$ cat src/rtl/disc_flipper.sv
// -----------------------------------------------------------------------------
// disc_flipper
//   Commits a validated move to board memory. It first writes the mover's disc
//   at the placed square. It then walks every validated direction in ascending
//   index order and turns opponent discs into the mover's colour until the walk
//   reaches a cell that is not an opponent disc. It owns the board memory port
//   while busy.
//
// Ports
//   clock, reset       system clock; synchronous active-low reset
//   start              one-cycle request, only accepted in IDLE
//   s_addr_in          placed square (row*BOARD_DIM + col)
//   player             0 = black (01), 1 = white (10)
//   dir_mask           bit i set = direction i validated
//   data_in            synchronous read data (one cycle after address)
//   addr_out, data_out memory address / write data
//   wren_o             memory write enable
//   ctrl_mem           1 while this block owns the memory port
//   busy               high from the cycle after start until done
//   done_o             one-cycle completion pulse
//   flip_count         discs flipped (saturates at 31), held until next start
//
// Timing note: address/data/write-enable are registered from the decision made
// in the current state, so each access appears on the port one cycle after the
// state that issued it. A read issued in STEP is presented during WAIT and its
// data is back in CHK. Status outputs (busy, ctrl_mem, done_o) are registered
// from the next state, so they line up with the state itself.
// -----------------------------------------------------------------------------
module disc_flipper #(
    parameter int ADDR_W    = 7,
    parameter int BOARD_DIM = 8
) (
    input  logic              clock,
    input  logic              reset,
    input  logic              start,
    input  logic [ADDR_W-1:0] s_addr_in,
    input  logic              player,
    input  logic [7:0]        dir_mask,
    input  logic [1:0]        data_in,
    output logic [ADDR_W-1:0] addr_out,
    output logic [1:0]        data_out,
    output logic              wren_o,
    output logic              ctrl_mem,
    output logic              busy,
    output logic              done_o,
    output logic [4:0]        flip_count
);

    localparam int SW = ADDR_W + 1;

    localparam logic signed [SW-1:0] ZERO_S   = SW'(0);
    localparam logic signed [SW-1:0] ONE_S    = SW'(1);
    localparam logic signed [SW-1:0] ROW_S    = SW'(BOARD_DIM);
    localparam logic signed [SW-1:0] DIAG_L_S = SW'(BOARD_DIM - 1);
    localparam logic signed [SW-1:0] DIAG_R_S = SW'(BOARD_DIM + 1);
    localparam logic signed [SW-1:0] MAX_CELL = SW'(BOARD_DIM * BOARD_DIM - 1);
    localparam logic [ADDR_W-1:0]    LAST_COL = ADDR_W'(BOARD_DIM - 1);
    localparam logic [ADDR_W-1:0]    FIRST_COL = ADDR_W'(0);

    typedef enum logic [2:0] {
        S_IDLE    = 3'd0,
        S_PLACE   = 3'd1,
        S_DIR_SEL = 3'd2,
        S_STEP    = 3'd3,
        S_WAIT    = 3'd4,
        S_CHK     = 3'd5,
        S_WR      = 3'd6,
        S_DONE    = 3'd7
    } state_t;

    // Signed cell offset for each direction index.
    function automatic logic signed [SW-1:0] dir_step(input logic [2:0] d);
        case (d)
            3'd0:    return ONE_S;
            3'd1:    return -ONE_S;
            3'd2:    return ROW_S;
            3'd3:    return -ROW_S;
            3'd4:    return DIAG_L_S;
            3'd5:    return -DIAG_L_S;
            3'd6:    return DIAG_R_S;
            3'd7:    return -DIAG_R_S;
            default: return ZERO_S;
        endcase
    endfunction

    // Directions whose step moves one column to the right (+1, -7, +9).
    function automatic logic moves_right(input logic [2:0] d);
        return (d == 3'd0) || (d == 3'd5) || (d == 3'd6);
    endfunction

    // Directions whose step moves one column to the left (-1, +7, -9).
    function automatic logic moves_left(input logic [2:0] d);
        return (d == 3'd1) || (d == 3'd4) || (d == 3'd7);
    endfunction

    // Index of the lowest set bit; only meaningful for a non-zero mask.
    function automatic logic [2:0] lowest_bit(input logic [7:0] m);
        logic [2:0] idx;
        idx = 3'd0;
        for (int i = 7; i >= 0; i--) begin
            if (m[i]) begin
                idx = 3'(i);
            end else begin
                idx = idx;
            end
        end
        return idx;
    endfunction

    state_t             state_q, state_d;
    logic [ADDR_W-1:0]  s_addr_q, s_addr_d;
    logic [1:0]         own_q, own_d;
    logic [7:0]         rem_q, rem_d;
    logic [2:0]         dir_q, dir_d;
    logic [ADDR_W-1:0]  cur_q, cur_d;
    logic [ADDR_W-1:0]  addr_q, addr_d;
    logic [1:0]         data_q, data_d;
    logic               wren_q, wren_d;
    logic               ctrl_q, ctrl_d;
    logic               busy_q, busy_d;
    logic               done_q, done_d;
    logic [4:0]         count_q, count_d;

    logic signed [SW-1:0] nxt_s;
    logic [ADDR_W-1:0]    col_s;
    logic                 abort_s;

    // Neighbour cell of cur along the active direction, and whether it is off-board.
    always_comb begin
        nxt_s   = $signed({1'b0, cur_q}) + dir_step(dir_q);
        col_s   = cur_q % ADDR_W'(BOARD_DIM);
        abort_s = (nxt_s < ZERO_S) || (nxt_s > MAX_CELL)
                  || (moves_right(dir_q) && (col_s == LAST_COL))
                  || (moves_left(dir_q)  && (col_s == FIRST_COL));
    end

    // Next-state and registered-output decode.
    always_comb begin
        state_d  = state_q;
        s_addr_d = s_addr_q;
        own_d    = own_q;
        rem_d    = rem_q;
        dir_d    = dir_q;
        cur_d    = cur_q;
        addr_d   = addr_q;
        data_d   = data_q;
        wren_d   = 1'b0;
        count_d  = count_q;

        case (state_q)
            S_IDLE: begin
                if (start) begin
                    s_addr_d = s_addr_in;
                    own_d    = player ? 2'b10 : 2'b01;
                    rem_d    = dir_mask;
                    count_d  = 5'd0;
                    state_d  = S_PLACE;
                end else begin
                    state_d  = S_IDLE;
                end
            end
            S_PLACE: begin
                if (rem_q == 8'd0) begin
                    state_d = S_DONE;
                end else begin
                    addr_d  = s_addr_q;
                    data_d  = own_q;
                    wren_d  = 1'b1;
                    state_d = S_DIR_SEL;
                end
            end
            S_DIR_SEL: begin
                if (rem_q == 8'd0) begin
                    state_d = S_DONE;
                end else begin
                    dir_d   = lowest_bit(rem_q);
                    // Clear the lowest set bit.
                    rem_d   = rem_q & (rem_q - 8'd1);
                    cur_d   = s_addr_q;
                    state_d = S_STEP;
                end
            end
            S_STEP: begin
                if (abort_s) begin
                    state_d = S_DIR_SEL;
                end else begin
                    addr_d  = nxt_s[ADDR_W-1:0];
                    cur_d   = nxt_s[ADDR_W-1:0];
                    state_d = S_WAIT;
                end
            end
            S_WAIT: begin
                state_d = S_CHK;
            end
            S_CHK: begin
                if (data_in == ~own_q) begin
                    state_d = S_WR;
                end else begin
                    state_d = S_DIR_SEL;
                end
            end
            S_WR: begin
                addr_d  = cur_q;
                data_d  = own_q;
                wren_d  = 1'b1;
                count_d = (count_q == 5'd31) ? count_q : count_q + 5'd1;
                state_d = S_STEP;
            end
            S_DONE: begin
                state_d = S_IDLE;
            end
            default: begin
                state_d = S_IDLE;
            end
        endcase

        ctrl_d = (state_d != S_IDLE) && (state_d != S_DONE);
        busy_d = ctrl_d;
        done_d = (state_d == S_DONE);
    end

    // State and output registers.
    always_ff @(posedge clock) begin
        if (!reset) begin
            state_q  <= S_IDLE;
            s_addr_q <= '0;
            own_q    <= 2'b01;
            rem_q    <= 8'd0;
            dir_q    <= 3'd0;
            cur_q    <= '0;
            addr_q   <= '0;
            data_q   <= 2'b00;
            wren_q   <= 1'b0;
            ctrl_q   <= 1'b0;
            busy_q   <= 1'b0;
            done_q   <= 1'b0;
            count_q  <= 5'd0;
        end else begin
            state_q  <= state_d;
            s_addr_q <= s_addr_d;
            own_q    <= own_d;
            rem_q    <= rem_d;
            dir_q    <= dir_d;
            cur_q    <= cur_d;
            addr_q   <= addr_d;
            data_q   <= data_d;
            wren_q   <= wren_d;
            ctrl_q   <= ctrl_d;
            busy_q   <= busy_d;
            done_q   <= done_d;
            count_q  <= count_d;
        end
    end

    assign addr_out   = addr_q;
    assign data_out   = data_q;
    assign wren_o     = wren_q;
    assign ctrl_mem   = ctrl_q;
    assign busy       = busy_q;
    assign done_o     = done_q;
    assign flip_count = count_q;

endmodule

$ cat config.mk
export PLATFORM = ihp-sg13g2
export DESIGN_NAME = disc_flipper
export DESIGN_NICKNAME = d
export VERILOG_FILES = /design/src/rtl/disc_flipper.sv
export SDC_FILE = /design/constraint.sdc
export NUM_CORES = 1
export LEC_CHECK = 0
export BUFFER_PORTS_ARGS = -buffer_cell sg13g2_buf_2
export CAP_MARGIN = 20
export CORE_ASPECT_RATIO = 1.4
export CORE_MARGIN = 25
export CORE_UTILIZATION = 59
export DETAILED_ROUTE_END_ITERATION = 10
export PLACE_DENSITY = 0.88
export REMOVE_ABC_BUFFERS = 1
export SYNTH_ARGS = -nofsm -noshare
export SYNTH_HDL_FRONTEND = slang
export SYNTH_SLANG_ARGS = --single-unit
export TNS_END_PERCENT = 1
$ cat constraint.sdc
create_clock -name clock -period 2.3 [get_ports clock]
set_clock_uncertainty 0.1 [all_clocks]
set_input_delay 0.115 -clock clock [delete_from_list [all_inputs] [get_ports clock]]
set_output_delay 0.115 -clock clock [all_outputs]
set_load 0.03 [all_outputs]
### Yosys cells after proc, flatten, opt, wreduce, memory -nomap -nowiden

Memories as Yosys holds them, arrays and structs flattened. A register that Yosys moved wholly into a read port is not among the register bits.
Index checks and enable logic that the tools add are counted.

| word-level totals | value |
|---|---|
| logic and storage cells | 101 |
| flip-flop bits (word level) | 47 |
| input bits | 21 |
| memories | 1 |
| output and inout bits | 18 |
| ROM bits | 64 |

Memory list:

| name | words | width | read ports | clocked after Yosys merged registers in | wr ports | line | text |
|---|---|---|---|---|---|---|---|
| (no name shown) | 8 | 8 | 1 | 1 | 0 | 73 | `case (d)` |

| operators by class | value |
|---|---|
| reduce and logical (&&, ||, !) cells | 27 |
| eq/ne operators | 22 |
| bitwise logic cells | 3 |
| add/sub/neg operators | 3 |
| mux-type cells | 31 |
| order comparisons | 2 |

Operators with widths:

| operator | count |
|---|---|
| two-way mux 3 bit | 14 |
| equality test 3 bit (second input constant) | 10 |
| one-hot mux 3 bit (8 select lines) | 1 |
| one-hot mux 7 bit (3 select lines) | 1 |
| two-way mux 8 bit | 2 |
| one-hot mux 8 bit (2 select lines) | 1 |
| two-way mux 7 bit | 2 |
| one-hot mux 7 bit (2 select lines) | 1 |
| AND reduction 3 bit | 4 |
| two-way mux 5 bit | 2 |
| inequality test 2 bit (second input constant) | 5 |
| one-hot mux 5 bit (2 select lines) | 1 |
| adder 8 bit | 1 |
| bitwise AND 8 bit | 1 |
| greater-than comparator 8 x 7 -> 1 bit (second input constant) | 1 |
| zero test 8 bit | 1 |
| < comparator 8 x 1 -> 1 bit (second input constant) | 1 |
| nonzero test 2 bit | 4 |
| subtractor 8 x 1 -> 8 bit (second input constant) | 1 |
| zero test 7 bit | 1 |
| logical OR 1 bit | 7 |
| equality test 3 x 1 -> 1 bit (second input constant) | 2 |
| equality test 3 x 2 -> 1 bit (second input constant) | 2 |
| zero test 3 bit | 2 |
| other kinds (13) | 20 |

### Logic depth before layout (Yosys ltp)

Gate-level depths: netlist of run 1.

| depth | value |
|---|---|
| depth after elaboration | 10 |
| depth in mapped cells | 11 |
| gate-level depth less buffers | 7 |

### Worst setup path before layout of run 1

OpenSTA, ideal clock, no wires.

| timing path | value |
|---|---|
| kind | reg2reg |
| start point | register cur_q[1] |
| end point | register addr_q[6], in the netlist addr_out[6] |
| required time | 2.072 ns |
| cell stages (with the launch flop) | 12 |
| path buffers | 4 |
| arrival | 1.338 ns |
| library setup time | 0.128 ns |
| path slack | 0.734 ns |
| clock period less this slack | 1.566 ns |
| cells stage by stage | dfrbpq_1 > buf_8 > o21ai_1 > a221oi_1 > buf_8 > or3_2 > a21o_2 > and4_1 > buf_8 > buf_16 > nor3_2 > nor3_2 |

| on the way | value |
|---|---|
| cells in the longest elaborated chain, start to end | 7 |
| elaborated cells between the ends (all ways) | 14 |
| those cells by class | add/sub: 1; order compare: 2; eq/ne: 2; mux: 2; reduce/logical: 7 |

RTL lines:

| item | line | text |
|---|---|---|
| start, declared | 115 | `logic [ADDR_W-1:0] cur_q, cur_d;` |
| start signal, assigned | 244 | `cur_q <= cur_d;` |
| adder 8 bit | 130 | `nxt_s = $signed({1'b0, cur_q}) + dir_step(dir_q);` |
| < comparator 8 x 1 -> 1 bit / greater-than comparator 8 x 7 -> 1 bit (equally long branches) | 132 | `abort_s = (nxt_s < ZERO_S) \|\| (nxt_s > MAX_CELL)` |
| logical OR 1 bit | 132 |  |
| logical OR 1 bit | 133 | `\|\| (moves_right(dir_q) && (col_s == LAST_COL))` |
| logical OR 1 bit | 134 | `\|\| (moves_left(dir_q) && (col_s == FIRST_COL));` |
| inequality test 2 bit (no source line) | n/a |  |
| AND reduction 3 bit (no source line) | n/a |  |
| end signal, assigned | 245 | `addr_q <= addr_d;` |
| end, declared | 116 | `logic [ADDR_W-1:0] addr_q, addr_d;` |

Parallel ways exist; a longest one is shown, timed or not. The select of a mux whose other input is x is not followed.
A chain may end at the register's enable or synchronous reset.

### Worst setup path after layout of run 1

| timing path | value |
|---|---|
| start point | register cur_q[0] |
| end point | register addr_q[0], in the netlist addr_out[0] |

Same word-level chain as after synthesis.

==> summary.md, run 1 <==
| Metric | Value |
|---|---|
| Unrepaired setup endpoints after global routing | `false` |
| Top Ports | `39` |
| CP Class | `reg2reg` |
| LEAKAGE | `176.9 nW` |
| Post-Synthesis Cells | `363` |
| Hold crit path type | `in2reg` |
| HPWL Detailed | `8918 um` |
| Synth Area per Inst | `15.28 um^2` |
| Power Dens Cells | `393.6 nW/um^2` |
| WP data required | `2310 ps` |
| Syn-to-layout area delta | `19.39%` |
| Count of different cell masters after synthesis | `32` |
| CP Launch Point | `cur_q[0]` |
| Final setup viols | `0` |
| CORE AREA | `8892 um^2` |
| Depth of the CTS H-tree | `3` |
| Post-Route Setup TNS | `0 ps` |
| Crit start category | `register` |
| Routed WL | `11480 um` |
| Synthesis-stage register bit count | `51` |
| Crit path capture type | `register` |
| Total GRT Usage | `0.07405` |
| Share of layout cells above drive strength 1 | `0.1270` |
| HP Start | `reset` |
| Vias | `2995` |
| Die Y | `164.7 um` |
| Max-slew violation count | `0` |
| Clk Latency, worst-skew pair | `240 ps` |
| Max Freq | `471.6 MHz` |
| Total power | `2.607 mW` |
| Mapped Area | `5548 um^2` |
| Worst slew margin | `0.8291` |
| Final WS setup | `179.4 ps` |
| Initial core utilization | `0.6240` |
| Site Rows | `29` |
| DRC Markers | `0` |
| Max-Cap Viols | `0` |
| Total CTS buffers | `9` |
| Initial DRC Count | `263` |
| CTS max path bufs | `2` |
| Commonest cells after routing, fill and taps aside | `nand2_1 (51), dfrbpq_1 (51), tiehi (51), buf_2 (38), a21oi_1 (33)` |
| Crit path arrival time | `2130 ps` |
| Number of global-route vias before repair | `2930` |
| Reg clk slew, reported paths | `50 ps` |
| Largest net degree at the start of global routing | `9` |
| Vias per cell | `6.137` |
| Final net count | `506` |
| Taps Inserted | `0` |
| Port buffer count | `38` |
| Clock tree sinks | `51` |
| Setup bufs post-CTS | `0` |
| DIE AREA | `21740 um^2` |
| Final period util | `0.9220` |
| Setup WS pre-CTS | `260.2 ps` |
| Sequential element share of the synthesized area | `0.4504` |
| Drt first pass iters | `4` |
| Final antenna-violating net count | `0` |
| CTS tree | `done` |
| Avg WL per Cell | `23.53 um` |
| Worst IR Drop VDD | `5.203 mV` |
| Synth warn | `1` |
| Max-fanout violation count | `0` |
| Die W | `132.0 um` |
| GR Overflow Total | `0` |
| Initial antenna violation count | `0` |
| Worst-path fanout max | `7` |
| ANT cells | `0` |
| Final hold vios | `0` |
| Slew @ Worst Pin | `428.6 ps` |
| Status | `complete, no violations` |
| FF-to-FF setup slack | `180 ps` |
| Critical R2R Launch | `cur_q[0]` |
| First-pass GRT wire length | `18310 um` |
| Tmin final | `2121 ps` |
| GP Congestion | `0.5159` |
| CTS root buf | `buf_4` |
[sequential cells by signal, summed over array words and instances (netlist names), named ones only]
signal / flops
addr_out: 7
busy: 1
cur_q: 7
data_out: 2
dir_q: 3
done_o: 1
flip_count: 5
own_q: 2
rem_q: 8
s_addr_q: 7
state_q: 3
wren_o: 1
[per-stage QoR]
step / hold slack [ps] / cells / util / instance area [um^2]
global placement: 182.2 / 458 / 0.6978 / 6205
global route: 41.45 / 488 / 0.7450 / 6624
detailed placement: 184.0 / 458 / 0.6978 / 6205
CTS: 33.98 / 488 / 0.7450 / 6624
floorplan: 79.27 / 393 / - / 5665
finish: 45.11 / 488 / 0.7450 / 6624
[Yosys cell counts]
cell type	count	area, um^2
buf_16	1	45.36
or3_1	1	12.70
nor3_2	12	196.0
tiehi	1	7.258
and4_1	1	14.52
dfrbpq_1	51	2498
or2_1	2	18.14
nand2_1	51	370.1
nand4_1	4	43.55
and2_1	3	27.22
buf_1	14	101.6
nor3_1	9	81.65
nand3_1	9	81.65
buf_4	2	29.03
nor2b_1	15	136.1
a221oi_1	9	130.6
buf_8	3	70.76
or4_1	1	14.52
a21oi_1	33	299.4
o21ai_1	32	290.3
and3_1	5	63.50
nor2_1	29	210.5
nand3b_1	3	38.10
or3_2	2	29.03
a21o_1	10	127.0
nor4_1	4	43.55
mux2_1	5	90.72
nand2b_1	5	45.36
xnor2_1	7	101.6
a22oi_1	20	217.0
a21o_2	1	14.52
inv_1	18	97.98
[critical path: stages (launching register included)]
cell and delay [ps]:
dfrbpq_1 250, nand2_1 170, a221oi_1 430, or3_2 240, a21o_2 130, nand4_1 250
buf_1 170, a221oi_1 190, nor3_2 70
[report_power, final]
part           switching, mW  internal (mW)
Combinational          0.488          0.305
Clock                  0.196          0.151
Sequential            0.0790           1.39
Total                  0.763           1.84
[area by class of cell]
class | instances | area [um^2]
Clock buffer | 9 | 130.6
Clock inverter | 5 | 27.22
Fill cell | 402 | 2268
Inverter | 18 | 97.98
Multi-Input combinational cell | 273 | 2698
Sequential cell | 51 | 2498
Tie cell | 51 | 370.1
Timing Repair Buffer | 81 | 802.0
[per-layer routing]
metal / track usage / up-vias / wire length [um]
Metal1: - / 1518 / -
Metal2: 0.2058 / 1335 / 6308
Metal3: 0.09607 / 140 / 4157
Metal4: 0.01038 / 2 / 1014
Metal5: 0 / - / 1
[repair_timing]
action | 4_1_cts | 5_1_grt
hold buffers | 16 | 0
endpoints found under the hold margin | 16 | 0
resized for setup | 0 | 0
[cell families (layout without fill, tap and decap cells)]
logic type | count (synthesis) | after routing | share of synthesized area
xor+xnor | 7 | 7 | 0.01832
other cells | 1 | 51 | 0.001308
simple gates | 156 | 156 | 0.2571
compound gates | 105 | 105 | 0.1945
buf+inv | 38 | 113 | 0.06214
mux | 5 | 5 | 0.01635
flops | 51 | 51 | 0.4504
[final timing paths]
kind                 endpoint  cells after the start
setup / recovery  addr_out[0]                      8
hold reg to reg   data_out[1]                      2
hold / removal       cur_q[6]                      3
setup reg to reg  addr_out[0]                      8
(Power assumes the default switching activity.)
==> run 2, diff against run 1 <==
Settings changed: BUFFER_PORTS_ARGS -buffer_cell sg13g2_buf_2 to not set, DONT_BUFFER_PORTS set to 1, PLACE_DENSITY 0.88 to 0.83.
==> run 2 against run 1 <==
Clock-buffer cell count stayed put. Register-to-register slack better by 70 ps. Worst hold slack worse by 13 ps. Non-clock buffer count decreased by 37. Wire length shrank 3.2%. Critical endpoint is now addr_out[1].
==> summary.md, run 2 (same netlist as run 1, synthesis figures left out) <==
| Metric | Value |
|---|---|
| Max-slew violation count | `0 (unchanged)` |
| CTS root buf | `buf_4` |
| Reg clk slew, reported paths | `50 ps (about the same)` |
| Crit path capture type | `register` |
| Max-fanout violation count | `0 (unchanged)` |
| Final hold vios | `0 (unchanged)` |
| Depth of the CTS H-tree | `3 (unchanged)` |
| Fill cells | `408 (+1.5%)` |
| Layout Cells excl Fill | `451 (-7.6%)` |
| Max Freq | `486.9 MHz (+3.3%)` |
| GP Congestion | `0.5023 (-2.6%)` |
| Unrepaired setup endpoints after global routing | `false` |
| Placed cells | `418 (-8.7%)` |
| Site Rows | `29 (unchanged)` |
| Avg WL per Cell | `24.65 um (+4.8%)` |
| Final setup viols | `0 (unchanged)` |
| Total CTS buffers | `9 (unchanged)` |
| Post-route cell area | `6323 um^2 (-4.5%)` |
| Share of layout cells above drive strength 1 | `0.05765 (-0.06940)` |
| Sequential cell area | `2498 um^2 (unchanged)` |
| Crit start category | `register` |
| Status | `complete, no violations` |
| Area occupied by multi-input gates | `2698 um^2 (unchanged)` |
| Top Ports | `39 (unchanged)` |
| Number of flip-flops in the largest register | `8 (unchanged)` |
| Vias per cell | `6.366 (+3.7%)` |
| Hold crit path type | `in2reg` |
| Placed inst area | `5864 um^2 (-5.5%)` |
| Largest net degree at the start of global routing | `10 (+1)` |
| Taps Inserted | `0 (unchanged)` |
| Tmin final | `2054 ps (-66.83 ps)` |
| Power Dens Cells | `407.0 nW/um^2 (+3.4%)` |
| Die W | `132.0 um (unchanged)` |
| CORE AREA | `8892 um^2 (unchanged)` |
| Post_cts resized | `0 (unchanged)` |
| Initial DRC Count | `275 (+4.6%)` |
| First-pass GRT wire length | `17310 um (-5.5%)` |
| Max-Cap Viols | `0 (unchanged)` |
| Drt first pass iters | `5 (+1)` |
| Clk Latency, worst-skew pair | `240 ps (about the same)` |
| Routed WL | `11120 um (-3.2%)` |
| LEAKAGE | `196.0 nW (+11%)` |
| Final antenna-violating net count | `0 (unchanged)` |
| Worst-path fanout max | `8 (+1)` |
| Clock tree sinks | `51 (unchanged)` |
| Worst slew margin | `0.8260 (-0.003091)` |
| WP data required | `2310 ps (about the same)` |
| DRC Markers | `0 (unchanged)` |
| Commonest cells after routing, fill and taps aside | `nand2_1 (51), dfrbpq_1 (51), tiehi (51), a21oi_1 (33), o21ai_1 (32)` |
| Final WS setup | `246.3 ps (+66.83 ps)` |
| Post-CTS Hold Buffers | `18 (+2)` |
| Post-Route Setup TNS | `0 ps (unchanged)` |
| Top reg by flops | `rem_q` |
| Die Y | `164.7 um (unchanged)` |
| Slew @ Worst Pin | `436.4 ps (+7.751 ps)` |
| DIE AREA | `21740 um^2 (unchanged)` |
| Crit path arrival time | `2070 ps (-60 ps)` |
| CP Class | `reg2reg` |
| CTS tree | `done` |
| Initial antenna violation count | `0 (unchanged)` |
| GR Overflow Total | `0 (unchanged)` |
| ANT cells | `0 (unchanged)` |
| Syn-to-layout area delta | `13.96%` |
| Initial core utilization | `0.6240 (unchanged)` |
| Vias | `2871 (-4.1%)` |
| CTS max path bufs | `2 (unchanged)` |
| Total GRT Usage | `0.07210 (-0.001951)` |
| Worst IR Drop VDD | `7.552 mV (+45%)` |
| Port buffer count | `0 (-100%)` |
| Final net count | `469 (-7.3%)` |
| Number of global-route vias before repair | `2647 (-9.7%)` |
| Final period util | `0.8929 (-0.02905)` |
| HPWL Detailed | `8607 um (-3.5%)` |
| Setup WS pre-CTS | `306.0 ps (+45.78 ps)` |
| Setup bufs post-CTS | `0 (unchanged)` |
[run 2: cell types whose count changed in the layout (fill, tap and decap cells not counted), sizes merged]
cell and change:
buf -39, dlygate4sd3 +2
[run 2: final cells by class]
| cell class | instances | area share |
|---|---|---|
| inverter | 18 | 0.01549 |
| sequential | 51 | 0.3951 |
| clock inverter | 5 | 0.004304 |
| timing repair buffer | 44 | 0.07920 |
| tie | 51 | 0.05854 |
| clock buffer | 9 | 0.02066 |
| multi-input combinational | 273 | 0.4267 |
[run 2: path summary, 6_finish.rpt]
kind	to	from	cells past startpoint	slack, ps
setup / recovery	addr_out[1]	cur_q[2]	9	250
hold / removal	busy	start	4	30
setup reg to reg	addr_out[1]	cur_q[2]	9	250
hold reg to reg	s_addr_q[5]	s_addr_q[5]	2	230
[run 2: layer usage]
layer / global-route usage / vias up / wire length (um)
Metal3: 0.08410 / 156 / 3832
Metal1: - / 1442 / -
Metal4: 0.01059 / 3 / 1073
Metal5: 0 / - / 22
Metal2: 0.2125 / 1270 / 6191
[run 2: through the flow]
stage / power [mW] / utilization / hold WS [ps]
2_1_floorplan: 2.004 / - / 79.27
3_3_place_gp: 2.172 / 0.6595 / 89.70
3_5_place_dp: 2.198 / 0.6595 / 93.45
4_1_cts: 2.567 / 0.7103 / 9.511
5_1_grt: 2.702 / 0.7111 / 13.92
6_report: 2.573 / 0.7111 / 32.32
[run 2: power breakdown]
group          switching [mW]  internal (mW)
Combinational           0.407          0.267
Sequential              0.156           1.39
Clock                   0.203          0.151
Total                   0.766           1.81
[run 2: worst max-delay path, stage by stage (launching register included)]
cell,delay [ps]
dfrbpq_1,260
o21ai_1,130
a221oi_1,400
or3_2,230
nand3_1,160
and4_1,220
buf_8,120
buf_2,120
nor3_2,120
nor3_2,50
==> run 3, diff against run 2 <==
==> constraint.sdc (replaced) <==
create_clock -name clock -period 2.3 [get_ports clock]
set_clock_uncertainty 0.1 [all_clocks]
set_input_delay 0.46 -clock clock [delete_from_list [all_inputs] [get_ports clock]]
set_output_delay 0.46 -clock clock [all_outputs]
set_load 0.03 [all_outputs]
==> run 3 against run 2 <==
Combinational power down 5.8%. Cell count decreased by 4.2%. Worst setup slack gained 2.2 ps. Sequential cell count did not move. First-iteration DRC count down 43%. Clock power is 1% lower. Fmax is 0.11% higher. Power shrank 1.8%. Wire length decreased by 8.1%. Worst hold slack improved by 150 ps. Register-to-register slack barely moved. Critical endpoint is now addr_out[5].
==> summary.md, run 3 (same netlist as run 1, synthesis figures left out) <==
| Metric | Value |
|---|---|
| Worst-path fanout max | `8 (unchanged)` |
| Worst IR Drop VDD | `4.345 mV (-42%)` |
| CTS max path bufs | `2 (unchanged)` |
| Depth of the CTS H-tree | `3 (unchanged)` |
| Max-slew violation count | `0 (unchanged)` |
| Crit path cell chain | `o21ai_1, a221oi_1, or3_2, a21o_2, nand4_1, a221oi_1, nor3_2` |
| Total GRT Usage | `0.06606 (-0.006039)` |
| Taps Inserted | `0 (unchanged)` |
| Total CTS buffers | `9 (unchanged)` |
| Initial core utilization | `0.6240 (unchanged)` |
| CORE AREA | `8892 um^2 (unchanged)` |
| HPWL Detailed | `8207 um (-4.7%)` |
| Final setup viols | `0 (unchanged)` |
| Slowest CP cell | `a221oi_1` |
| Share of layout cells above drive strength 1 | `0.06019 (+0.002536)` |
| FF-to-FF setup slack | `250 ps (about the same)` |
| Final period util | `0.8920 (-0.0009778)` |
| Initial DRC Count | `157 (-43%)` |
| Area occupied by multi-input gates | `2698 um^2 (unchanged)` |
| GP Congestion | `0.5080 (+1.1%)` |
| Post_cts resized | `0 (unchanged)` |
| First-pass GRT wire length | `16080 um (-7.1%)` |
| Top Ports | `39 (unchanged)` |
| Die Y | `164.7 um (unchanged)` |
| Die W | `132.0 um (unchanged)` |
| Avg WL per Cell | `23.66 um (-4.0%)` |
| LEAKAGE | `197.0 nW (+0.51%)` |
| Site Rows | `29 (unchanged)` |
| DRC Markers | `0 (unchanged)` |
| Most used cell, CP | `a221oi_1` |
| Final hold vios | `0 (unchanged)` |
| Initial antenna violation count | `0 (unchanged)` |
| Max-Cap Viols | `0 (unchanged)` |
| Routed WL | `10220 um (-8.1%)` |
| ANT cells | `0 (unchanged)` |
| Power Dens Cells | `419.7 nW/um^2 (+3.1%)` |
| Vias | `2703 (-5.9%)` |
| Unrepaired setup endpoints after global routing | `false` |
| GR Overflow Total | `0 (unchanged)` |
| CP Class | `reg2reg` |
| Fin util | `0.6772 (-0.03387)` |
| Fill cells | `476 (+17%)` |
| Post-Route Setup TNS | `0 ps (unchanged)` |
| Setup bufs post-CTS | `0 (unchanged)` |
| Commonest cells after routing, fill and taps aside | `nand2_1 (51), dfrbpq_1 (51), tiehi (51), a21oi_1 (33), o21ai_1 (32)` |
| Sequential cell area | `2498 um^2 (unchanged)` |
| Worst slew margin | `0.8279 (+0.001917)` |
| Post-CTS Hold Buffers | `0 (-18)` |
| DIE AREA | `21740 um^2 (unchanged)` |
| Final net count | `450 (-4.1%)` |
| Syn-to-layout area delta | `8.535%` |
| Slew @ Worst Pin | `431.6 ps (-4.807 ps)` |
| Max Freq | `487.5 MHz (+0.11%)` |
| CTS root buf | `buf_4` |
| Final WS setup | `248.5 ps (+2.249 ps)` |
| Reg clk slew, reported paths | `50 ps (about the same)` |
| Clock tree sinks | `51 (unchanged)` |
| Crit path arrival time | `2070 ps (about the same)` |
| Top reg by flops | `rem_q` |
| Max-fanout violation count | `0 (unchanged)` |
| Worst hold slack | `183.8 ps (+151.5 ps)` |
| Final antenna-violating net count | `0 (unchanged)` |
| WHS Path Cells | `1 (-3)` |
| Largest net degree at the start of global routing | `10 (unchanged)` |
| Slowest cell delay on critical path | `400 ps (about the same)` |
| Vias per cell | `6.257 (-1.7%)` |
| Cells on worst reg2reg path | `7 (-2)` |
| Number of flip-flops in the largest register | `8 (unchanged)` |
| Setup WS pre-CTS | `299.0 ps (-6.916 ps)` |
| Status | `complete, no violations` |
| Crit path capture type | `register` |
| CTS tree | `done` |
| Hold crit path type | `in2reg` |
| Number of global-route vias before repair | `2595 (-2.0%)` |
| Drt first pass iters | `4 (-1)` |
| Crit start category | `register` |
| Clk Latency, worst-skew pair | `240 ps (about the same)` |
| Total power | `2.527 mW (-1.8%)` |
| Port buffer count | `0 (unchanged)` |
| Tmin final | `2051 ps (-2.249 ps)` |
| WP data required | `2320 ps (about the same)` |
-- run 3: changes by cell type in the layout (fill, tap and decap cells not counted) --
cell / previous run / this run
dlygate4sd3_1: 18 / 0
buf_1: 24 / 23
-- run 3: critical path: cells and delay by family (launching register included) --
kind             cells  cell delay, ps
AO/OA/AOI/OAI        4             930
flip-flops           1             270
AND/OR/NAND/NOR      3             630
-- run 3: worst paths after layout --
path / startpoint / end
max: cur_q[2] / addr_out[5]
min: reset / own_q[0]
max reg2reg: cur_q[2] / addr_out[5]
min reg2reg: s_addr_q[6] / s_addr_q[6]
-- run 3: cell type report --
class	instances	share of cell area
multi-input combinational	273	0.4480
sequential	51	0.4149
tie	51	0.06146
timing repair buffer	25	0.03314
clock buffer	9	0.02169
inverter	18	0.01627
clock inverter	5	0.004519
-- run 3: power by group --
| group | switching (mW) | internal (mW) |
|---|---|---|
| sequential | 0.153 | 1.39 |
| combinational | 0.387 | 0.249 |
| clock | 0.198 | 0.151 |
| total | 0.737 | 1.79 |
-- run 3: stage by stage --
stage	std cells	cell area, um^2
3_3_place_gp	418	5864
6_report	432	6022
4_1_cts	432	6022
2_1_floorplan	393	5665
5_1_grt	432	6022
3_5_place_dp	418	5864
-- run 3: layer usage --
layer   up-vias  global-route usage  routed length (um)  share of wire
Metal5        -                   0                   0              0
Metal4        0            0.003459                 537          0.053
Metal3       85             0.08992                3809           0.37
Metal2     1213              0.1837                5872           0.57
Metal1     1405                   -                   -              -
